The PDK used here is IHP SG13G2 with a modified .lib file: the timing, capacitance and power values were changed, while the .lef, .gds and wire RC files are unchanged. All results below are for the modified .lib, and differ from what the original PDK gives.

$ cat config.mk
export PLATFORM = ihp-sg13g2
export DESIGN_NAME = interp_divider_flat
export DESIGN_NICKNAME = d
export VERILOG_FILES = /design/src/rtl/interp_divider_pkg.sv /design/src/rtl/interp_divider_if.sv /design/src/rtl/interp_divider_div_stage.sv /design/src/rtl/interp_divider.sv /design/src/flat_wrapper.sv
export SDC_FILE = /design/constraint.sdc
export NUM_CORES = 1
export LEC_CHECK = 0
export BUFFER_PORTS_ARGS = -buffer_cell sg13g2_buf_2
export CELL_PAD_IN_SITES_DETAIL_PLACEMENT = 1
export CELL_PAD_IN_SITES_GLOBAL_PLACEMENT = 1
export CORE_MARGIN = 20
export CORE_UTILIZATION = 55
export DETAILED_ROUTE_END_ITERATION = 12
export LIB_FILES = /design/modified/sg13g2_stdcell_typ_1p20V_25C.lib
export PLACE_DENSITY_LB_ADDON = 0.3
export SKIP_LAST_GASP = 1
export SYNTH_ARGS = -nofsm -noshare
export SYNTH_HDL_FRONTEND = slang
export SYNTH_HIERARCHICAL = 1
export SYNTH_SLANG_ARGS = --single-unit
$ cat constraint.sdc
create_clock -name clk -period 2.2 [get_ports clk]
set_clock_uncertainty 0.2 [all_clocks]
set_input_delay 0.33 -clock clk [delete_from_list [all_inputs] [get_ports clk]]
set_output_delay 0.33 -clock clk [all_outputs]
set_load 0.05 [all_outputs]
$ cat src/rtl/interp_divider_pkg.sv
// Shared widths and the per-stage pipeline record for the SPR interpolation
// divider back-end.
package spr_pkg;

    localparam int DB_W   = 19;
    localparam int IV_W   = 8;
    localparam int PX_W   = 11;
    localparam int Q_W    = 11;
    localparam int PX_MAX = 2047;
    localparam int LAT    = Q_W + 2;

    // Everything one pixel carries while its quotient is being resolved.
    // r is one bit wider than the divisor so the shifted remainder never
    // overflows before the compare.
    typedef struct packed {
        logic [IV_W:0]     r;
        logic [Q_W-1:0]    tail;
        logic [Q_W-1:0]    q;
        logic [IV_W-1:0]   d;
        logic [PX_W-1:0]   lobound;
        logic              act;
        logic              dz;
        logic              ovf;
        logic              hs;
        logic              vs;
    } div_stage_t;

endpackage

$ cat src/rtl/interp_divider_if.sv
// Pixel stream bundle between the interpolator front-end and the divider.
interface interp_divider_if;
    import spr_pkg::*;

    logic              i_hs;
    logic              i_vs;
    logic [IV_W-1:0]   interval;
    logic [DB_W-1:0]   delta_bound;
    logic [PX_W-1:0]   lobound;
    logic [PX_W-1:0]   pixel_out;
    logic              o_valid;
    logic              o_hs;
    logic              o_vs;

    modport master (
        output i_hs, i_vs, interval, delta_bound, lobound,
        input  pixel_out, o_valid, o_hs, o_vs
    );

    modport slave (
        input  i_hs, i_vs, interval, delta_bound, lobound,
        output pixel_out, o_valid, o_hs, o_vs
    );

endinterface

$ cat src/rtl/interp_divider_div_stage.sv
// One registered restoring-division step. STAGE selects which quotient bit
// (MSB first) this instance resolves; all side-band fields ride along.
module div_stage
    import spr_pkg::*;
#(
    parameter int STAGE = 0
) (
    input  logic       clk,
    input  logic       rst_n,
    input  div_stage_t din,
    output div_stage_t dout
);

    localparam int BIT = Q_W - 1 - STAGE;

    logic [IV_W:0] r_shift;
    logic [IV_W:0] d_ext;
    logic          take;
    div_stage_t    nxt;

    // Shift in the next dividend bit and subtract the divisor when it fits
    always_comb begin
        r_shift = {din.r[IV_W-1:0], din.tail[BIT]};
        d_ext   = {1'b0, din.d};
        take    = (r_shift >= d_ext);
        nxt     = din;
        if (take) begin
            nxt.r = r_shift - d_ext;
        end else begin
            nxt.r = r_shift;
        end
        nxt.q[BIT] = take;
    end

    // Stage register, cleared so a reset drops the pixel in flight here
    always_ff @(posedge clk or negedge rst_n) begin
        if (!rst_n) begin
            dout <= '0;
        end else begin
            dout <= nxt;
        end
    end

endmodule

$ cat src/rtl/interp_divider.sv
// SPR interpolation back-end: pixel_out = lobound + floor(delta_bound/interval),
// saturated to PX_W bits. Fully pipelined, one pixel per clock, syncs delayed
// by the same LAT so downstream timing is untouched.
module interp_divider
    import spr_pkg::*;
#(
    parameter int INTERVAL_SKEW = 1
) (
    input  logic             clk,
    input  logic             rst_n,
    interp_divider_if.slave  bus
);

    logic [IV_W-1:0] skew_q [INTERVAL_SKEW];
    logic [IV_W-1:0] d_al;
    logic [IV_W-1:0] db_hi;
    div_stage_t      s0_nxt;
    div_stage_t      stg [Q_W+1];
    div_stage_t      last;
    logic [Q_W-1:0]  q_sel;
    logic [PX_W:0]   sum;
    logic            unused_last;

    // Clamp an (PX_W+1)-bit sum to the largest pixel code.
    function automatic logic [PX_W-1:0] sat_px(input logic [PX_W:0] s);
        return s[PX_W] ? {PX_W{1'b1}} : s[PX_W-1:0];
    endfunction

    // Delay interval so it lines up with the delta_bound it divides
    always_ff @(posedge clk or negedge rst_n) begin
        if (!rst_n) begin
            for (int i = 0; i < INTERVAL_SKEW; i++) begin
                skew_q[i] <= '0;
            end
        end else begin
            skew_q[0] <= bus.interval;
            for (int i = 1; i < INTERVAL_SKEW; i++) begin
                skew_q[i] <= skew_q[i-1];
            end
        end
    end

    assign d_al  = skew_q[INTERVAL_SKEW-1];
    assign db_hi = bus.delta_bound[DB_W-1:Q_W];

    // Stage 0 record: the high dividend bits seed the remainder; if they
    // already reach the divisor the quotient cannot fit in Q_W bits
    always_comb begin
        s0_nxt         = '0;
        s0_nxt.r       = {1'b0, db_hi};
        s0_nxt.tail    = bus.delta_bound[Q_W-1:0];
        s0_nxt.d       = d_al;
        s0_nxt.lobound = bus.lobound;
        s0_nxt.act     = bus.i_hs & bus.i_vs;
        s0_nxt.dz      = (d_al == '0);
        s0_nxt.ovf     = (d_al != '0) && (db_hi >= d_al);
        s0_nxt.hs      = bus.i_hs;
        s0_nxt.vs      = bus.i_vs;
    end

    // Capture register
    always_ff @(posedge clk or negedge rst_n) begin
        if (!rst_n) begin
            stg[0] <= '0;
        end else begin
            stg[0] <= s0_nxt;
        end
    end

    for (genvar g = 0; g < Q_W; g++) begin : g_stage
        div_stage #(.STAGE(g)) u_stage (
            .clk  (clk),
            .rst_n(rst_n),
            .din  (stg[g]),
            .dout (stg[g+1])
        );
    end

    assign last = stg[Q_W];

    // Quotient select: divide-by-zero gives a flat region and wins over overflow
    always_comb begin
        q_sel = last.q;
        if (last.dz) begin
            q_sel = '0;
        end else if (last.ovf) begin
            q_sel = '1;
        end
        sum = {1'b0, last.lobound} + {{(PX_W+1-Q_W){1'b0}}, q_sel};
    end

    // Remainder and divisor are spent once the last bit is resolved
    assign unused_last = ^{last.r, last.tail, last.d};

    // Output register: blanked pixels are forced to zero and marked invalid
    always_ff @(posedge clk or negedge rst_n) begin
        if (!rst_n) begin
            bus.pixel_out <= '0;
            bus.o_valid   <= 1'b0;
            bus.o_hs      <= 1'b0;
            bus.o_vs      <= 1'b0;
        end else begin
            bus.pixel_out <= last.act ? sat_px(sum) : '0;
            bus.o_valid   <= last.act;
            bus.o_hs      <= last.hs;
            bus.o_vs      <= last.vs;
        end
    end

endmodule

$ cat src/flat_wrapper.sv
// flat-port wrapper written by rule: the top's interface ports become plain ports
module interp_divider_flat import spr_pkg::*;
#(
    parameter int INTERVAL_SKEW = 1
)
  (clk, rst_n, bus_i_hs, bus_i_vs, bus_interval, bus_delta_bound, bus_lobound, bus_pixel_out, bus_o_valid, bus_o_hs, bus_o_vs);
  interp_divider_if bus_i ();
  input  logic clk;
  input  logic rst_n;
  input wire logic [$bits(bus_i.i_hs)-1:0] bus_i_hs;
  input wire logic [$bits(bus_i.i_vs)-1:0] bus_i_vs;
  input wire logic [$bits(bus_i.interval)-1:0] bus_interval;
  input wire logic [$bits(bus_i.delta_bound)-1:0] bus_delta_bound;
  input wire logic [$bits(bus_i.lobound)-1:0] bus_lobound;
  output wire logic [$bits(bus_i.pixel_out)-1:0] bus_pixel_out;
  output wire logic [$bits(bus_i.o_valid)-1:0] bus_o_valid;
  output wire logic [$bits(bus_i.o_hs)-1:0] bus_o_hs;
  output wire logic [$bits(bus_i.o_vs)-1:0] bus_o_vs;
  assign bus_i.i_hs = bus_i_hs;
  assign bus_i.i_vs = bus_i_vs;
  assign bus_i.interval = bus_interval;
  assign bus_i.delta_bound = bus_delta_bound;
  assign bus_i.lobound = bus_lobound;
  assign bus_pixel_out = bus_i.pixel_out;
  assign bus_o_valid = bus_i.o_valid;
  assign bus_o_hs = bus_i.o_hs;
  assign bus_o_vs = bus_i.o_vs;
  interp_divider #(.INTERVAL_SKEW(INTERVAL_SKEW)) u_core (.clk(clk), .rst_n(rst_n), .bus(bus_i));
endmodule
$ cat ihp-sg13g2_excerpts/config.mk
# From ihp-sg13g2/config.mk (excerpt)
# The design's config.mk overrides what is set with ?=.
export DONT_USE_CELLS += \
sg13g2_lgcp_1 \
sg13g2_sighold \
sg13g2_slgcp_1 \
sg13g2_dfrbp_2
export CORE_MARGIN ?= 17.5
export PLACE_DENSITY ?= 0.65
export MIN_ROUTING_LAYER    ?= Metal2
export MAX_ROUTING_LAYER    ?= Metal5
$ cat ihp-sg13g2_excerpts/tech.lef
# From ihp-sg13g2/lef/sg13g2_tech.lef (excerpt)
LAYER Metal2
  TYPE ROUTING ;
  DIRECTION VERTICAL ;
  PITCH 0.48 ;
  WIDTH 0.20 ;
END Metal2
LAYER Metal3
  TYPE ROUTING ;
  DIRECTION HORIZONTAL ;
  PITCH 0.42 ;
  WIDTH 0.20 ;
END Metal3
LAYER Metal4
  TYPE ROUTING ;
  DIRECTION VERTICAL ;
  PITCH 0.48 ;
  WIDTH 0.20 ;
END Metal4
LAYER Metal5
  TYPE ROUTING ;
  DIRECTION HORIZONTAL ;
  PITCH 0.42 ;
  WIDTH 0.20 ;
END Metal5
# From ihp-sg13g2/lef/sg13g2_stdcell.lef (excerpt)
SITE CoreSite
  CLASS CORE ;
  SIZE 0.48 BY 3.78 ;
END CoreSite
$ cat ihp-sg13g2_excerpts/setRC.tcl
# From ihp-sg13g2/setRC.tcl (excerpt)
# Resistance in kohm and capacitance in pF, per um of wire. Final timing uses extracted values instead.
set_layer_rc -layer Metal2 -resistance 2.53519E-03 -capacitance 1.69121E-04
set_layer_rc -layer Metal3 -resistance 1.54329E-03 -capacitance 1.82832E-04
set_layer_rc -layer Metal4 -resistance 6.31424E-04 -capacitance 1.66454E-04
set_layer_rc -layer Metal5 -resistance 6.84051E-04 -capacitance 8.57431E-05
set_wire_rc -signal -resistance 2.07259E-03 -capacitance 1.73072E-04
set_wire_rc -clock -resistance 2.48603E-03 -capacitance 1.44812E-04
$ cat ihp-sg13g2_excerpts/modified/cells.lib
/* modified .lib: these are not the original PDK's values */
/* Excerpt of the modified library that the flow read. It holds, for a selection of cell families,
   the type with the most total area after synthesis (run 1). Some cells of the worst setup path
   after synthesis (run 1) are included. Some of that path's arcs have their delay table, with only
   the index points near the path's slews and loads. Of an arc's conditions, only those that set its
   delay on the path are kept. The other tables are samples, cut to their first index points. Other
   cells, attributes and tables are omitted. */
/* /design/modified/sg13g2_stdcell_typ_1p20V_25C.lib (modified) */
library (sg13g2_stdcell_typ_1p20V_25C) {
  delay_model : table_lookup;
  capacitive_load_unit (1,pf);
  leakage_power_unit : "1pW";
  time_unit : "1ns";
  voltage_unit : "1V";
  input_threshold_pct_fall : 50;
  input_threshold_pct_rise : 50;
  nom_voltage : 1.2;
  output_threshold_pct_fall : 50;
  output_threshold_pct_rise : 50;
  slew_lower_threshold_pct_fall : 20;
  slew_lower_threshold_pct_rise : 20;
  slew_upper_threshold_pct_fall : 80;
  slew_upper_threshold_pct_rise : 80;
  power_lut_template (POWER_7x7ds1) {
    variable_1 : input_transition_time;
    variable_2 : total_output_net_capacitance;
  }
  lu_table_template (TIMING_DELAY_7x7ds1) {
    variable_1 : input_net_transition;
    variable_2 : total_output_net_capacitance;
  }
  power_lut_template (passive_POWER_7x1ds1) {
    variable_1 : input_transition_time;
  }
  cell (sg13g2_a221oi_1) {
    area : 14.5152;
    cell_leakage_power : 164.17;
    pin (Y) {
      direction : "output";
      function : "!((A1*A2)+(B1*B2)+C1)";
      timing () {
        related_pin : "A2";
        timing_sense : negative_unate;
        timing_type : combinational;
        when : "(A1 * !B1 * !B2 * !C1)";
        cell_fall (TIMING_DELAY_7x7ds1) {
          index_1 ("0.0186, 0.0966");
          index_2 ("0.001, 0.0234");
          values ( \
            "0.0336736, 0.0947421", \
            "0.05392, 0.117523" \
          );
        }
      }
    }
    pin (A1) {
      direction : "input";
      capacitance : 0.00296655;
    }
    pin (A2) {
      direction : "input";
      capacitance : 0.00300247;
    }
    pin (B1) {
      direction : "input";
      capacitance : 0.00292453;
    }
    pin (B2) {
      direction : "input";
      capacitance : 0.00302059;
    }
    pin (C1) {
      direction : "input";
      capacitance : 0.0028559;
    }
  }
  cell (sg13g2_and2_1) {
    area : 9.072;
    cell_leakage_power : 148.619;
    pin (X) {
      direction : "output";
      function : "(A*B)";
      timing () {
        related_pin : "A";
        timing_sense : positive_unate;
        timing_type : combinational;
        cell_rise (TIMING_DELAY_7x7ds1) {
          index_1 ("0.0186, 0.0966, 0.174");
          index_2 ("0.001, 0.0234");
          values ( \
            "0.053038, 0.108066", \
            "0.0787898, 0.134596", \
            "0.0956888, 0.152156" \
          );
        }
      }
    }
    pin (A) {
      direction : "input";
      capacitance : 0.00177979;
    }
    pin (B) {
      direction : "input";
      capacitance : 0.00177528;
    }
  }
  cell (sg13g2_buf_8) {
    area : 23.5872;
    cell_leakage_power : 1039.04;
    pin (X) {
      direction : "output";
      function : "A";
      timing () {
        related_pin : "A";
        timing_sense : positive_unate;
        timing_type : combinational;
        cell_rise (TIMING_DELAY_7x7ds1) {
          index_1 ("0.0966, 0.174");
          index_2 ("0.001, 0.1872");
          values ( \
            "0.0899314, 0.160987", \
            "0.113545, 0.186486" \
          );
        }
      }
    }
    pin (A) {
      direction : "input";
      capacitance : 0.00822315;
    }
  }
  cell (sg13g2_dfrbpq_1) {
    area : 48.9888;
    cell_leakage_power : 975.086;
    pin (Q) {
      direction : "output";
      function : "IQ";
      timing () {
        related_pin : "CLK";
        timing_sense : non_unate;
        timing_type : rising_edge;
        cell_fall (TIMING_DELAY_7x7ds1) {
          index_1 ("0.0186, 0.0966, 0.174");
          index_2 ("0.001, 0.0234, 0.039");
          values ( \
            "0.123428, 0.167294, 0.194985", \
            "0.153515, 0.197482, 0.225282", \
            "0.173742, 0.217686, 0.245455" \
          );
        }
      }
    }
    pin (CLK) {
      direction : "input";
      capacitance : 0.00274198;
      internal_power () {
        rise_power (passive_POWER_7x1ds1) {
          index_1 ("0.0186, 0.0966");
          values ( \
            "0.0198842, 0.0191889" \
          );
        }
      }
    }
    pin (D) {
      direction : "input";
      capacitance : 0.00140542;
    }
    pin (RESET_B) {
      direction : "input";
      capacitance : 0.00503579;
    }
    ff (IQ,IQN) {
      clear : "RESET_B'";
      clocked_on : "CLK";
      next_state : "D";
    }
  }
  cell (sg13g2_inv_1) {
    area : 5.4432;
    cell_leakage_power : 61.1131;
    pin (Y) {
      direction : "output";
      function : "!(A)";
      timing () {
        related_pin : "A";
        timing_sense : negative_unate;
        timing_type : combinational;
        cell_rise (TIMING_DELAY_7x7ds1) {
          index_1 ("0.0186, 0.0966, 0.174");
          index_2 ("0.001, 0.0234");
          values ( \
            "0.0166574, 0.0687665", \
            "0.0322651, 0.103177", \
            "0.040062, 0.130434" \
          );
        }
      }
    }
    pin (A) {
      direction : "input";
      capacitance : 0.00192119;
    }
  }
  cell (sg13g2_nand2b_1) {
    area : 9.072;
    cell_leakage_power : 144.052;
    pin (Y) {
      direction : "output";
      function : "!(!A_N*B)";
    }
    pin (A_N) {
      direction : "input";
      capacitance : 0.00159195;
    }
    pin (B) {
      direction : "input";
      capacitance : 0.00214801;
    }
  }
  cell (sg13g2_nand3_1) {
    area : 9.072;
    pin (Y) {
      direction : "output";
      function : "!(A*B*C)";
      timing () {
        related_pin : "A";
        timing_sense : negative_unate;
        timing_type : combinational;
        cell_fall (TIMING_DELAY_7x7ds1) {
          index_1 ("0.0186, 0.0966");
          index_2 ("0.001, 0.0234");
          values ( \
            "0.0452475, 0.18565", \
            "0.0715032, 0.223593" \
          );
        }
      }
    }
    pin (A) {
      direction : "input";
      capacitance : 0.00204464;
    }
    pin (B) {
      direction : "input";
      capacitance : 0.00213674;
    }
    pin (C) {
      direction : "input";
      capacitance : 0.00211521;
    }
  }
  cell (sg13g2_nor2_1) {
    area : 7.2576;
    cell_leakage_power : 133.507;
    pin (Y) {
      direction : "output";
      function : "!(A+B)";
      internal_power () {
        related_pin : "B";
        rise_power (POWER_7x7ds1) {
          index_1 ("0.0186, 0.0966, 0.174");
          index_2 ("0.001, 0.0234, 0.039");
          values ( \
            "0.00386465, 0.0045875, 0.00459184", \
            "0.00372033, 0.00414927, 0.00421072", \
            "0.00398693, 0.004111, 0.00414394" \
          );
        }
      }
    }
    pin (A) {
      direction : "input";
      capacitance : 0.00209807;
    }
    pin (B) {
      direction : "input";
      capacitance : 0.00201415;
    }
  }
  cell (sg13g2_nor3_2) {
    area : 16.3296;
    pin (Y) {
      direction : "output";
      function : "!(A+B+C)";
      timing () {
        related_pin : "A";
        timing_sense : negative_unate;
        timing_type : combinational;
        cell_rise (TIMING_DELAY_7x7ds1) {
          index_1 ("0.0186, 0.0966");
          index_2 ("0.001, 0.0468");
          values ( \
            "0.068424, 0.269023", \
            "0.0929926, 0.295834" \
          );
        }
      }
    }
    pin (A) {
      direction : "input";
      capacitance : 0.00397419;
    }
    pin (B) {
      direction : "input";
      capacitance : 0.00396874;
    }
    pin (C) {
      direction : "input";
      capacitance : 0.00384458;
    }
  }
  cell (sg13g2_nor4_2) {
    area : 21.7728;
    pin (Y) {
      direction : "output";
      function : "!(A+B+C+D)";
      timing () {
        related_pin : "A";
        timing_sense : negative_unate;
        timing_type : combinational;
        cell_rise (TIMING_DELAY_7x7ds1) {
          index_1 ("0.0186, 0.0966, 0.174");
          index_2 ("0.001, 0.0468");
          values ( \
            "0.10898, 0.378392", \
            "0.133927, 0.403878", \
            "0.150248, 0.423021" \
          );
        }
      }
    }
    pin (A) {
      direction : "input";
      capacitance : 0.00397363;
    }
    pin (B) {
      direction : "input";
      capacitance : 0.00394484;
    }
    pin (C) {
      direction : "input";
      capacitance : 0.00391372;
    }
    pin (D) {
      direction : "input";
      capacitance : 0.00381844;
    }
  }
  cell (sg13g2_o21ai_1) {
    area : 9.072;
    cell_leakage_power : 184.894;
    pin (Y) {
      direction : "output";
      function : "!((A1+A2)*B1)";
      timing () {
        related_pin : "A1";
        timing_sense : negative_unate;
        timing_type : combinational;
        cell_rise (TIMING_DELAY_7x7ds1) {
          index_1 ("0.0186, 0.0966, 0.174");
          index_2 ("0.001, 0.0234, 0.039");
          values ( \
            "0.0447838, 0.14983, 0.221759", \
            "0.0638834, 0.171541, 0.24366", \
            "0.0763023, 0.190123, 0.262505" \
          );
        }
      }
    }
    pin (A1) {
      direction : "input";
      capacitance : 0.00323669;
    }
    pin (A2) {
      direction : "input";
      capacitance : 0.00320698;
    }
    pin (B1) {
      direction : "input";
      capacitance : 0.00308124;
    }
  }
  cell (sg13g2_or2_1) {
    area : 9.072;
    pin (X) {
      direction : "output";
      function : "(A+B)";
      timing () {
        related_pin : "B";
        timing_sense : positive_unate;
        timing_type : combinational;
        cell_fall (TIMING_DELAY_7x7ds1) {
          index_1 ("0.0186, 0.0966");
          index_2 ("0.001, 0.0234");
          values ( \
            "0.0550504, 0.0965088", \
            "0.0755053, 0.117517" \
          );
        }
      }
    }
    pin (A) {
      direction : "input";
      capacitance : 0.00165406;
    }
    pin (B) {
      direction : "input";
      capacitance : 0.00153907;
    }
  }
  cell (sg13g2_or3_1) {
    area : 12.7008;
    cell_leakage_power : 197.515;
    pin (X) {
      direction : "output";
      function : "(A+B+C)";
    }
    pin (A) {
      direction : "input";
      capacitance : 0.00173813;
    }
    pin (B) {
      direction : "input";
      capacitance : 0.00169351;
    }
    pin (C) {
      direction : "input";
      capacitance : 0.00161006;
    }
  }
  cell (sg13g2_tielo) {
    area : 7.2576;
    cell_leakage_power : 107.019;
    pin (L_LO) {
      direction : "output";
      function : "0";
    }
  }
  cell (sg13g2_xnor2_1) {
    area : 14.5152;
    cell_leakage_power : 323.313;
    pin (Y) {
      direction : "output";
      function : "!(A^B)";
      timing () {
        related_pin : "A";
        timing_sense : non_unate;
        timing_type : combinational;
        cell_rise (TIMING_DELAY_7x7ds1) {
          index_1 ("0.0186, 0.0966");
          index_2 ("0.001, 0.0234");
          values ( \
            "0.0342695, 0.117441", \
            "0.0516208, 0.137707" \
          );
        }
      }
      internal_power () {
        related_pin : "B";
        rise_power (POWER_7x7ds1) {
          index_1 ("0.0186, 0.0966, 0.174");
          index_2 ("0.001, 0.0234");
          values ( \
            "0.00914786, 0.00910984", \
            "0.00876009, 0.00894139", \
            "0.00876651, 0.00895742" \
          );
        }
      }
    }
    pin (A) {
      direction : "input";
      capacitance : 0.00573423;
    }
    pin (B) {
      direction : "input";
      capacitance : 0.00519008;
    }
  }
}
Results with the modified .lib:
* Word level (Yosys, flattened, before mapping) *
Index checks and enable logic that the tools add are counted.

operators by class
  reduce and logical (&&, ||, !) cells = 3
  add/sub/neg operators = 11
  bitwise operators = 1
  magnitude comparators = 12
  mux-type cells = 14

operators with widths
  kind                                                          count
  9-bit by 8-bit greater-or-equal comparator with 1-bit output  11
  8-bit 2-to-1 mux                                              10
  8-bit subtractor                                              10
  11-bit 2-to-1 mux                                             4
  11-bit by 11-bit adder with 12-bit output                     1
  8-bit greater-or-equal comparator                             1
  8-bit zero test                                               1
  8-bit nonzero test                                            1
  1-bit bitwise AND                                             1
  1-bit logical AND                                             1

storage, ports and cells
  input port bits = 42
  word-level logic and storage cells = 162
  flip-flop bits (word level) = 522

* Logic depth before layout (Yosys ltp) *
Gate-level depths: netlist (run 1).

  depth in word-level cells = 5
  gate-level depth with buffers = 10
  gate-level depth less buffers = 8

* Modules after synthesis *
Netlist (run 1), hierarchy kept.

modules (own cells, without submodules)
  module          area an instance (µm²)  instances  cells an instance  sequential area each (µm²)
  div_stage       3420.1                  11         128                2694.4
  interp_divider  4710.0                  1          218                3184.3

* Worst setup path before layout (run 1) *
OpenSTA, ideal clock, no wires.

  path type = register to register
  start = register u_core/g_stage[10].u_stage/dout[5] (netlist name)
  end = register u_core/bus.pixel_out[8] (netlist name)
  setup time = 100 ps
  path slack = 826 ps
  buffers on the path = 1
  arrival = 1074 ps
  cell stages (with the launch flop) = 10
  required time = 1900 ps
  cell sequence = dfrbpq_1 -> or2_1 -> a221oi_1 -> nand2b_2 -> a221oi_1 -> nor3_2 -> a221oi_1 -> nor4_2 -> buf_8 -> nand3_1

between the ends
  longest elaborated chain between the ends = 3

RTL lines
  what                                       RTL line                        text
  start, declared                            interp_divider_div_stage.sv:11  output div_stage_t dout
  start signal, assigned                     interp_divider_div_stage.sv:40  dout <= nxt;
  11-bit by 11-bit adder with 12-bit output  interp_divider.sv:89            sum = {1'b0, last.lobound} + {{(PX_W+1-Q_W){1'b0}}, q_sel};
  11-bit 2-to-1 mux                          interp_divider.sv:26            return s[PX_W] ? {PX_W{1'b1}} : s[PX_W-1:0];
  11-bit 2-to-1 mux                          interp_divider.sv:103           bus.pixel_out <= last.act ? sat_px(sum) : '0;

Every way passes these cells.

* Worst setup path after layout (run 1) *
  start = register u_core/g_stage[10].u_stage/dout[2] (netlist name)
  end = register u_core/bus.pixel_out[6] (netlist name)

between the ends
  longest elaborated chain between the ends = 5

RTL lines
  what                                       RTL line               text
  11-bit 2-to-1 mux                          interp_divider.sv:86   end else if (last.ovf) begin
  11-bit 2-to-1 mux                          interp_divider.sv:84   if (last.dz) begin
  11-bit by 11-bit adder with 12-bit output  interp_divider.sv:89
  11-bit 2-to-1 mux                          interp_divider.sv:26
  11-bit 2-to-1 mux                          interp_divider.sv:103

Every way passes these cells.

* Cells and area after synthesis (run 1), for the excerpt's cell types *
instances and area
  cell                           count  total area (µm²)
  dfrbpq_1                       670    32822.5
  xnor2_1                        88     1277.3
  nor2_1                         148    1074.1
  a221oi_1                       73     1059.6
  o21ai_1                        93     843.7
  inv_1                          91     495.3
  nand2b_1                       52     471.7
  or3_1                          11     139.7
  buf_8                          2      47.2
  nor4_2                         2      43.5
  nand3_1                        4      36.3
  and2_1                         3      27.2
  or2_1                          2      18.1
  nor3_2                         1      16.3
  tielo                          1      7.3
  types not in the excerpt (16)  385    3951.2
  total                          1626   42331.2

* Cell delays on the worst setup path before layout (run 1) *
OpenSTA, ideal clock, no wires.

launch
  path type = register to register
  launch clock arrival = 0.0000 ns

arc by arc
  cell      timing arc  edges         slew at the input (ns)  fanout  load capacitance (pF)  cell delay (ns)
  dfrbpq_1  CLK -> Q    rise -> fall  0.0000                  7       0.0189                 0.1513
  or2_1     B -> X      fall -> fall  0.0526                  1       0.0030                 0.0676
  a221oi_1  A2 -> Y     fall -> rise  0.0182                  3       0.0070                 0.1048
  nand2b_2  A_N -> Y    rise -> rise  0.0953                  3       0.0092                 0.1227
  a221oi_1  A2 -> Y     rise -> fall  0.0402                  2       0.0080                 0.0587
  nor3_2    A -> Y      fall -> rise  0.0593                  6       0.0199                 0.1647
  a221oi_1  A1 -> Y     rise -> fall  0.1578                  1       0.0040                 0.0747
  nor4_2    A -> Y      fall -> rise  0.0581                  1       0.0084                 0.1649
  buf_8     A -> X      rise -> rise  0.1308                  10      0.0306                 0.1118
  nand3_1   A -> Y      rise -> fall  0.0323                  1       0.0014                 0.0525

at the end point
  arrival = 1.0736 ns
  required time = 1.8998 ns
  path slack = 0.8262 ns

Results with the modified .lib:
==> results of run 1 <==
-- area by class of cell --
cell class              count  area, um2
flip-flops and latches    522      25600
fillers                  2967      15400
multi-input cells         783       8200
repair buffers            515       7170
clock buffers              98       4420
inverters                 102        577
-- power groups by stage --
| stage | clock network [mW] | logic, mW | registers (mW) |
|---|---|---|---|
| 5_1_grt | 11.5 | 5.39 | 27.1 |
| 3_3_place_gp | 0 | 3.30 | 26.8 |
| 2_1_floorplan | 0 | 2.63 | 26.8 |
| 6_report | 11.1 | 5.10 | 27.0 |
| 3_5_place_dp | 0 | 3.43 | 26.9 |
| 4_1_cts | 10.8 | 4.40 | 26.8 |
-- worst max-delay path, stage by stage (launching register included) --
cell,delay (ns)
dfrbpq_1,0.21
buf_1,0.17
nor2_1,0.13
a221oi_1,0.09
nor2_2,0.12
a221oi_1,0.09
nor3_2,0.22
a221oi_1,0.10
nor4_2,0.20
buf_1,0.19
o21ai_1,0.05
-- through the flow --
stage	worst slack (ns)	utilization [%]	power, mW
floorplan	0.826	-	29.4
global placement	0.626	58.1	30.1
detailed placement	0.573	58.1	30.3
CTS	0.514	74.1	41.9
global route	0.268	74.9	43.9
finish	0.353	74.9	43.2
-- state kept, by name (all words and copies together) (netlist names) --
signal and flops:
u_core/g_stage.u_stage/dout 457, u_core/bus.o_valid 1, u_core/bus.pixel_out 11, u_core/bus.o_vs 1, u_core/d_al 8, u_core/bus.o_hs 1, u_core/stg 43
-- repair_timing --
| item | 4_1_cts | 5_1_grt |
|---|---|---|
| hold endpoints to repair | 386 | 30 |
| hold buffers | 332 | 30 |
| resized for setup | 0 | 0 |
-- worst max-delay path by stage --
stage	start	to	slack, ns	depth (start not counted)
after floorplan	u_core/g_stage[10].u_stage/dout[5]	u_core/bus.pixel_out[8]	0.83	9
after global placement	u_core/g_stage[10].u_stage/dout[2]	u_core/bus.pixel_out[0]	0.63	9
after detailed placement	u_core/g_stage[10].u_stage/dout[2]	u_core/bus.pixel_out[1]	0.57	9
after CTS	u_core/g_stage[10].u_stage/dout[2]	u_core/bus.pixel_out[6]	0.51	9
after global routing	u_core/g_stage[10].u_stage/dout[2]	u_core/bus.pixel_out[2]	0.27	10
final	u_core/g_stage[10].u_stage/dout[2]	u_core/bus.pixel_out[6]	0.35	10
-- layer usage --
metal / up-vias / global-route usage, % / routed length [um]
Metal1: 6432 / - / -
Metal4: 3 / 1.75 / 8800
Metal3: 903 / 12.4 / 27800
Metal5: - / 0 / 3
Metal2: 7452 / 34.6 / 50700
==> impl_metrics.csv, run 1 <==
group,metric,value,unit
place,finalWeightedCongestion,0.496,
drt,drc,0,
outcome,violations_in_the_final_reports,"hold timing, fanout limit",
synthesis,syn-instance-count,1411,
drt,num_vias,14800,
finish,area_growth_syn_to_layout,33.5,%
synthesis,synth.avg_cell_area,24.4,um2
timing,final_report_setup_violation_count,0,
flow_run,drv_cap,0,
floorplan,chipWidth,290,um
power_and_ir_drop,cell_int_power,36.6,mW
power_and_ir_drop,leakagePower,2080,nW
finish,layout_commonest_cell,"dfrbpq_1",
min_path,worst_hold_path.endpoint,"u_core/stg[625]",
power_and_ir_drop,pwr-share-clk,25.7,%
grt,grt_antenna_before_repair,0,
timing,max_slew_margin,79.3,%
grt,via_count_of_the_first_global_routing_pass,14100,
timing,hold_violations,7,
worst_setup_path,cp.arrival,1.94,ns
cts,clk_root_buffer_cell,"buf_8",
floorplan,cell_row_count,65,
timing,worst_hold_slack,-0.0182,ns
finish,layout-drive-gt1-share,9.36,%
finish,final-instance-count-excl-fill,2020,
power_and_ir_drop,p_switching,6.61,mW
power_and_ir_drop,powerDensity,940,mW/mm2
worst_setup_path,worst_setup_path_type,"reg -> reg",
floorplan,die-area,0.0842,mm2
floorplan,floorplan.die.height,290,um
worst_setup_path,worstRegToRegCells,10,
timing,worst_slew_pin_slew,0.520,ns
power_and_ir_drop,peakVddDrop,12.7,mV
drt,drt-total-wl,87.3,mm
finish,final_cell_mix,"dfrbpq_1, dlygate4sd3_1, nor2_1, buf_16",
cts,post-cts-setup-buffers,0,
synthesis,mappedNetlistArea,0.0344,mm2
worst_setup_path,reg2reg_from,"u_core/g_stage[10].u_stage/dout[2]",
cts,cts.sinks,522,
timing,final_min_period,1.85,ns
finish,final_cell_area,0.0459,mm2
worst_setup_path,cp_data_required_time,2.29,ns
timing,setup_total_negative_slack,0,ns
min_path,worst_hold_path_type,"reg -> reg",
floorplan,number_of_top_level_pins,56,
drt,detailedRoute.firstIterationViolations,1110,
finish,diode_insertion_count_for_antenna_repair,0,
min_path,whs_path_depth,0,
worst_setup_path,critical_path.endpoint_type,"flop",
min_path,hold_path.startpoint,"u_core/d_al[4]",
drt,vias_per_cell,7.32,
floorplan,start_util,56.1,%
drt,drtPass1Iterations,5,
power_and_ir_drop,sw_frac_of_total,15.3,%
grt,globalRouteTotalUtil,11.5,%
place,dp.final_hpwl,30.1,mm
cts,clk_transition_reported_paths,0.03,ns
power_and_ir_drop,share_comb_of_total_power,11.8,%
place,numPlacedInstances,1560,
synthesis,yosys_warnings,15,
timing,slew_viol_final,0,
place,port-buffer-count,55,
synthesis,postSynthNetCount,1453,
worst_setup_path,ff2ff_setup_slack,0.35,ns
cts,cts_tree,"built",
power_and_ir_drop,seq_power_share,62.5,%
worst_setup_path,timing.critical_path.from_type,"flop",
floorplan,core_area,0.0613,mm2
cts,cts_made_buffers,83,
outcome,run_status,"finished, violations left",
timing,fanout_violations,1,
timing,unrepaired_setup_endpoints_after_global_routing,"no",
timing,fmax,542,MHz
cts,clk_path_buf_depth,3,
grt,grt_pass1_wl,113,mm
drt,dr_wl_cell,43.2,um
finish,finalNetCount,2049,
grt,grt_max_degree,17,
place,dpl-instance-area,0.0356,mm2
grt,grt.overflow.total,0,
worst_setup_path,rr_endpoint,"u_core/bus.pixel_out[6]",
timing,fin_crit_sh,83.9,%
floorplan,taps,0,
worst_setup_path,crit_path_max_fanout,8,
cts,clkLatencyLatePin,0.40,ns
drt,drtAntennaViolNets,0,
cts,cts-htree-levels,4,
No activity file was read; power rests on OpenSTA's default activity.
==> run 2: changes to the inputs <==
--- a/config.mk
+++ b/config.mk
@@ -9,7 +9,7 @@
 export CELL_PAD_IN_SITES_DETAIL_PLACEMENT = 1
 export CELL_PAD_IN_SITES_GLOBAL_PLACEMENT = 1
 export CORE_MARGIN = 20
-export CORE_UTILIZATION = 55
+export CORE_UTILIZATION = 48
 export DETAILED_ROUTE_END_ITERATION = 12
 export LIB_FILES = /design/modified/sg13g2_stdcell_typ_1p20V_25C.lib
 export PLACE_DENSITY_LB_ADDON = 0.3
==> constraint.sdc (replaced) <==
create_clock -name clk -period 1.63 [get_ports clk]
set_clock_uncertainty 0.2 [all_clocks]
set_input_delay 0.2445 -clock clk [delete_from_list [all_inputs] [get_ports clk]]
set_output_delay 0.2445 -clock clk [all_outputs]
set_load 0.05 [all_outputs]
Results with the modified .lib:
==> run 2 against run 1 <==
Against the previous run: the run still ends with hold timing, fanout limit unresolved; sequential cell count did not move; cell count rose by 1.3%; power rose by 33%; first-iteration DRC count fell by 12%; register-to-register slack got worse by 0.27 ns; global-route usage fell by 2.4 points; utilization fell by 9.4 points; non-clock buffer count rose by 27; combinational power rose by 25%; sequential power rose by 34%; sequential share of layout area fell by 0.44 points; critical path type unchanged.
==> impl_metrics.csv, run 2 (synthesized netlist as in run 1, its figures left out) <==
group,metric,value,unit
timing,worst_slew_pin_slew,0.427,ns
cts,cts_made_buffers,83,
cts,clk_path_buf_depth,3,
grt,grt_antenna_before_repair,1,
timing,fin_crit_sh,95.1,%
outcome,run_status,"finished, violations left",
grt,globalRouteTotalUtil,9.10,%
drt,drtAntennaViolNets,0,
floorplan,die-area,0.0947,mm2
power_and_ir_drop,powerDensity,1240,mW/mm2
worst_setup_path,crit_path_max_fanout,8,
cts,clkLatencyLatePin,0.39,ns
worst_setup_path,timing.critical_path.from_type,"flop",
timing,hold_violations,15,
finish,area_growth_syn_to_layout,34.6,%
drt,detailedRoute.firstIterationViolations,977,
worst_setup_path,worst_setup_path_startpoint,"u_core/g_stage[5].u_stage/dout[39]",
drt,drc,0,
grt,grt.overflow.total,0,
finish,finalNetCount,2076,
place,pre_cts_ws,0.0718,ns
worst_setup_path,ff2ff_setup_slack,0.08,ns
power_and_ir_drop,seq_power_share,63.3,%
drt,vias_per_cell,6.53,
finish,leading_registers_by_flop_count,"u_core/g_stage.u_stage/dout: 457 flops, u_core/stg: 43 flops, u_core/bus.pixel_out: 11 flops",
place,port-buffer-count,55,
finish,largest_register_ff_count,457,
timing,final_min_period,1.55,ns
finish,fillers,3690,
power_and_ir_drop,pwr-share-clk,25.6,%
place,finalWeightedCongestion,0.491,
worst_setup_path,cp_data_required_time,1.71,ns
timing,final_report_setup_violation_count,0,
power_and_ir_drop,leakagePower,3140,nW
grt,grt_max_degree,17,
cts,cts.sinks,522,
drt,num_vias,13400,
worst_setup_path,worst_setup_path_type,"reg -> reg",
finish,regMostFlops,"u_core/g_stage.u_stage/dout",
floorplan,cell_row_count,70,
timing,fanout_violations,1,
finish,layout_commonest_cell,"dfrbpq_1",
floorplan,floorplan.die.height,308,um
worst_setup_path,reg2reg_from,"u_core/g_stage[5].u_stage/dout[39]",
cts,clk_root_buffer_cell,"buf_8",
timing,worst_hold_slack,-0.0350,ns
grt,grt_pass1_wl,101,mm
min_path,hold_path.startpoint,"u_core/g_stage[0].u_stage/dout[6]",
floorplan,chipWidth,308,um
power_and_ir_drop,share_comb_of_total_power,11.1,%
outcome,violations_in_the_final_reports,"hold timing, fanout limit",
power_and_ir_drop,sw_frac_of_total,13.8,%
power_and_ir_drop,p_switching,7.88,mW
timing,max_slew_margin,83.0,%
drt,dr_wl_cell,33.7,um
timing,slew_viol_final,0,
worst_setup_path,cp.arrival,1.63,ns
min_path,worst_hold_path_type,"reg -> reg",
finish,regArea,0.0256,mm2
cts,post-cts-setup-buffers,0,
cts,cts_tree,"built",
finish,area_of_combinational_cells_with_multiple_inputs,0.00820,mm2
finish,final_cell_mix,"dfrbpq_1, dlygate4sd3_1, nor2_1, buf_16, inv_1",
place,dp.final_hpwl,29.5,mm
finish,utilization,65.5,%
floorplan,taps,0,
timing,setup_slack,0.0806,ns
floorplan,number_of_top_level_pins,56,
power_and_ir_drop,cell_int_power,49.4,mW
drt,drtPass1Iterations,5,
cts,cts-htree-levels,4,
worst_setup_path,critical_path.endpoint_type,"flop",
timing,fmax,645,MHz
flow_run,drv_cap,0,
drt,drt-total-wl,68.9,mm
grt,via_count_of_the_first_global_routing_pass,13300,
floorplan,core_area,0.0707,mm2
finish,layout-drive-gt1-share,10.8,%
finish,diode_insertion_count_for_antenna_repair,0,
power_and_ir_drop,peakVddDrop,19.1,mV
cts,clk_transition_reported_paths,0.03,ns
floorplan,start_util,48.6,%
-- run 2: worst paths after layout --
path,end,cells after the start
setup / recovery,u_core/g_stage[6].u_stage/dout[52],7
hold / removal,u_core/g_stage[1].u_stage/dout[6],0
setup reg to reg,u_core/g_stage[6].u_stage/dout[52],7
hold reg to reg,u_core/g_stage[1].u_stage/dout[6],0
max in group asynchronous,u_core/g_stage[5].u_stage/dout[36],6
min in group asynchronous,u_core/g_stage[0].u_stage/dout[9],2
-- run 2: layout make-up --
cell class | count | share of cell area [%]
flip-flops and latches | 522 | 55.2
multi-input cells | 783 | 17.7
repair buffers | 542 | 16.3
clock buffers | 98 | 9.55
inverters | 102 | 1.25
-- run 2: timing repair --
item                                    CTS  global route
hold buffers                            337            31
gates resized for setup                   0             3
hold endpoints to repair                389            31
endpoints found under the setup margin    0             8
-- run 2: power by group through the flow --
| stage | clock network [mW] | registers (mW) | logic (mW) |
|---|---|---|---|
| global route | 15.2 | 36.4 | 6.86 |
| global placement | 0 | 36.2 | 4.52 |
| finish | 14.7 | 36.3 | 6.39 |
| floorplan | 0 | 36.1 | 3.55 |
| detailed placement | 0 | 36.3 | 4.67 |
| CTS | 14.4 | 36.1 | 5.83 |
-- run 2: metal layers --
metal   routed length, um  part of all wire, %  global-route usage (%)  up-vias
Metal3              20000                   29                    9.48      478
Metal1                  -                    -                       -     6491
Metal5                 23                0.033                       0        -
Metal2              44700                   65                    27.9     6398
Metal4               4160                  6.0                    1.10        8
-- run 2: worst max-delay path, cell delays in order (launching register included) --
cell and delay (ns):
dfrbpq_1 0.15, nand2b_2 0.17, a221oi_1 0.14, a221oi_1 0.09, or3_1 0.11, a221oi_1 0.35, nor2_1 0.14, xor2_1 0.10
-- run 2: through the flow --
stage | instances | area, um2 | TNS (ns) | power, mW
finish | 2047 | 46300 | 0 | 57.3
global route | 2047 | 46300 | -0.0258 | 58.5
CTS | 2016 | 45800 | 0 | 56.3
detailed placement | 1581 | 35900 | 0 | 40.9
global placement | 1580 | 35900 | 0 | 40.7
floorplan | 1411 | 34400 | 0 | 39.7
==> run 3: changes to the inputs <==
--- a/config.mk
+++ b/config.mk
@@ -5,7 +5,7 @@
 export SDC_FILE = /design/constraint.sdc
 export NUM_CORES = 1
 export LEC_CHECK = 0
-export BUFFER_PORTS_ARGS = -buffer_cell sg13g2_buf_2
+export BUFFER_PORTS_ARGS = -buffer_cell sg13g2_buf_4
 export CELL_PAD_IN_SITES_DETAIL_PLACEMENT = 1
 export CELL_PAD_IN_SITES_GLOBAL_PLACEMENT = 1
 export CORE_MARGIN = 20
Results with the modified .lib:
==> run 3 against run 2 <==
Against the previous run: the run still ends with hold timing, fanout limit unresolved; sequential power hardly changed; power is 0.44% higher; combinational power is 2% higher; sequential cell count stayed put; utilization is 0.35 points higher; hold slack better by 0.018 ns; clock power hardly changed; worst setup slack worse by 0.050 ns; non-clock buffer count is 4 higher.
==> impl_metrics.csv, run 3 (synthesized netlist as in run 1, its figures left out) <==
group,metric,value,unit
grt,via_count_of_the_first_global_routing_pass,13300,
drt,dr_wl_cell,35.3,um
cts,clk_path_buf_depth,3,
worst_setup_path,crit_path_max_fanout,7,
finish,layout-drive-gt1-share,10.2,%
finish,layout_commonest_cell,"dfrbpq_1",
worst_setup_path,timing.critical_path.max_delay_family,"simple AND/OR/NAND/NOR gates",
grt,grtUsagemetal2,28.5,%
worst_setup_path,timing.critical_path.from_type,"flop",
finish,finalNetCount,2080,
cts,cts_tree,"built",
cts,cts_made_buffers,83,
drt,drt-total-wl,72.5,mm
power_and_ir_drop,cell_int_power,49.5,mW
cts,clk_root_buffer_cell,"buf_8",
grt,grt.overflow.total,0,
drt,drtAntennaViolNets,0,
finish,area_growth_syn_to_layout,35.3,%
drt,routed-wl-metal4,4.68,mm
flow_run,drv_cap,0,
timing,worst_slew_pin_slew,0.352,ns
worst_setup_path,timing.critical_path.depth,9,
power_and_ir_drop,peakVddDrop,19.9,mV
cts,cts-htree-levels,4,
power_and_ir_drop,share_comb_of_total_power,11.3,%
worst_setup_path,worstRegToRegCells,9,
power_and_ir_drop,p_switching,8.08,mW
floorplan,number_of_top_level_pins,56,
place,port-buffer-count,55,
grt,grt_max_degree,17,
cts,clk_transition_reported_paths,0.02,ns
worst_setup_path,critical_path_s_slowest_cell,"dfrbpq_1",
finish,leading_registers_by_flop_count,"u_core/g_stage.u_stage/dout: 457 flops, u_core/stg: 43 flops, u_core/bus.pixel_out: 11 flops",
place,numPlacedInstances,1583,
timing,setup_total_negative_slack,0,ns
finish,largest_register_ff_count,457,
drt,wl_metal3,21.6,mm
floorplan,start_util,48.6,%
worst_setup_path,cp_num_buf_inv,2,
worst_setup_path,worst_setup_path_startpoint,"u_core/g_stage[10].u_stage/dout[3]",
place,finalWeightedCongestion,0.492,
timing,fmax,625,MHz
drt,num_vias,13600,
drt,drtPass1Iterations,5,
worst_setup_path,endpoint,"u_core/bus.pixel_out[6]",
finish,final_cell_mix,"dfrbpq_1, dlygate4sd3_1, nor2_1, buf_1, buf_16",
floorplan,die-area,0.0947,mm2
power_and_ir_drop,seq_power_share,63.0,%
drt,metal2_length,46.1,mm
outcome,violations_in_the_final_reports,"hold timing, fanout limit",
drt,detailedRoute.firstIterationViolations,965,
power_and_ir_drop,leakagePower,3130,nW
worst_setup_path,critical_path.endpoint_type,"flop",
timing,worst_hold_slack,-0.0165,ns
min_path,worst_hold_path_type,"reg -> reg",
grt,globalRouteTotalUtil,9.15,%
timing,final_report_setup_violation_count,0,
grt,layer_with_the_highest_usage,"Metal2",
power_and_ir_drop,sw_frac_of_total,14.0,%
timing,fanout_violations,1,
worst_setup_path,cp_cell_sequence,"buf_1 > a21oi_1 > a22oi_1 > nand2b_1 > nor4_2 > nor3_1 > nor4_2 > buf_2 > o21ai_1",
floorplan,floorplan.die.height,308,um
worst_setup_path,rr_endpoint,"u_core/bus.pixel_out[6]",
power_and_ir_drop,powerDensity,1240,mW/mm2
worst_setup_path,worst_setup_path_type,"reg -> reg",
timing,final_min_period,1.60,ns
floorplan,chipWidth,308,um
floorplan,taps,0,
finish,utilization,65.8,%
worst_setup_path,reg2reg_from,"u_core/g_stage[10].u_stage/dout[3]",
power_and_ir_drop,pwr-share-clk,25.7,%
floorplan,cell_row_count,70,
timing,hold_violations,10,
place,dp.final_hpwl,29.8,mm
worst_setup_path,cp.arrival,1.69,ns
worst_setup_path,most_used_cell_cp,"nor4_2",
worst_setup_path,cp_data_required_time,1.72,ns
timing,fin_crit_sh,98.1,%
worst_setup_path,cpPeakStageDelay,0.20,ns
cts,clkLatencyLatePin,0.39,ns
grt,gr-usage-metal3,9.55,%
grt,grt_pass1_wl,101,mm
outcome,run_status,"finished, violations left",
finish,diode_insertion_count_for_antenna_repair,0,
finish,regMostFlops,"u_core/g_stage.u_stage/dout",
drt,drc,0,
finish,final-instance-count-excl-fill,2051,
timing,max_slew_margin,86.0,%
floorplan,core_area,0.0707,mm2
cts,cts.sinks,522,
drt,vias_per_cell,6.62,
worst_setup_path,ff2ff_setup_slack,0.03,ns
grt,metal4_track_demand_over_resource,0.706,%
grt,grt_antenna_before_repair,0,
timing,slew_viol_final,0,
-- run 3: changes by cell type in the layout (fill, tap and decap cells not counted) --
cell,change
buf_2,-67
buf_4,+55
buf_1,+21
dlygate4sd3_1,-3
buf_8,-2
dfrbpq_1,-1
dfrbpq_2,+1
-- run 3: worst min-delay path by stage --
stage | from | slack (ns) | cells past startpoint | end
after floorplan | u_core/g_stage[10].u_stage/dout[1] | -0.05 | 0 | u_core/bus.o_hs
after global placement | u_core/g_stage[4].u_stage/dout[13] | -0.05 | 0 | u_core/g_stage[5].u_stage/dout[13]
after detailed placement | u_core/stg[612] | -0.05 | 0 | u_core/g_stage[0].u_stage/dout[7]
after CTS | u_core/g_stage[1].u_stage/dout[16] | -0.02 | 0 | u_core/g_stage[2].u_stage/dout[16]
after global routing | u_core/g_stage[8].u_stage/dout[23] | 0.0002 | 0 | u_core/g_stage[9].u_stage/dout[23]
final | u_core/g_stage[9].u_stage/dout[5] | -0.02 | 0 | u_core/g_stage[10].u_stage/dout[5]
-- run 3: metrics by stage --
step	instance area, um2	worst slack (ns)	total power, mW
6_report	46600	0.0309	57.6
5_1_grt	46600	-0.0659	58.8
4_1_cts	46100	0.0131	56.4
3_5_place_dp	36100	0.0166	41.0
3_3_place_gp	36100	0.125	40.8
2_1_floorplan	34400	0.256	39.7
-- run 3: cell type report --
type,count,area [um2]
clock buffers,98,4420
repair buffers,546,7790
fillers,3665,24200
multi-input cells,783,8200
inverters,102,577
flip-flops and latches,522,25600
-- run 3: layer usage --
layer | up-vias | share of wire (%)
Metal4 | 0 | 6.5
Metal1 | 6511 | -
Metal2 | 6566 | 64
Metal5 | - | 0
Metal3 | 497 | 30
-- run 3: power by group through the flow --
| stage | clock network, mW | registers [mW] | logic (mW) |
|---|---|---|---|
| floorplan | 0 | 36.1 | 3.55 |
| global placement | 0 | 36.2 | 4.58 |
| detailed placement | 0 | 36.3 | 4.76 |
| CTS | 14.4 | 36.1 | 5.90 |
| global route | 15.4 | 36.4 | 6.95 |
| finish | 14.8 | 36.3 | 6.49 |
-- run 3: timing repair --
item | 4_1_cts | 5_1_grt
endpoints found under the setup margin | 0 | 8
resized for setup | 0 | 3
hold buffers | 337 | 28
setup buffers | 0 | 5
endpoints found under the hold margin | 394 | 28
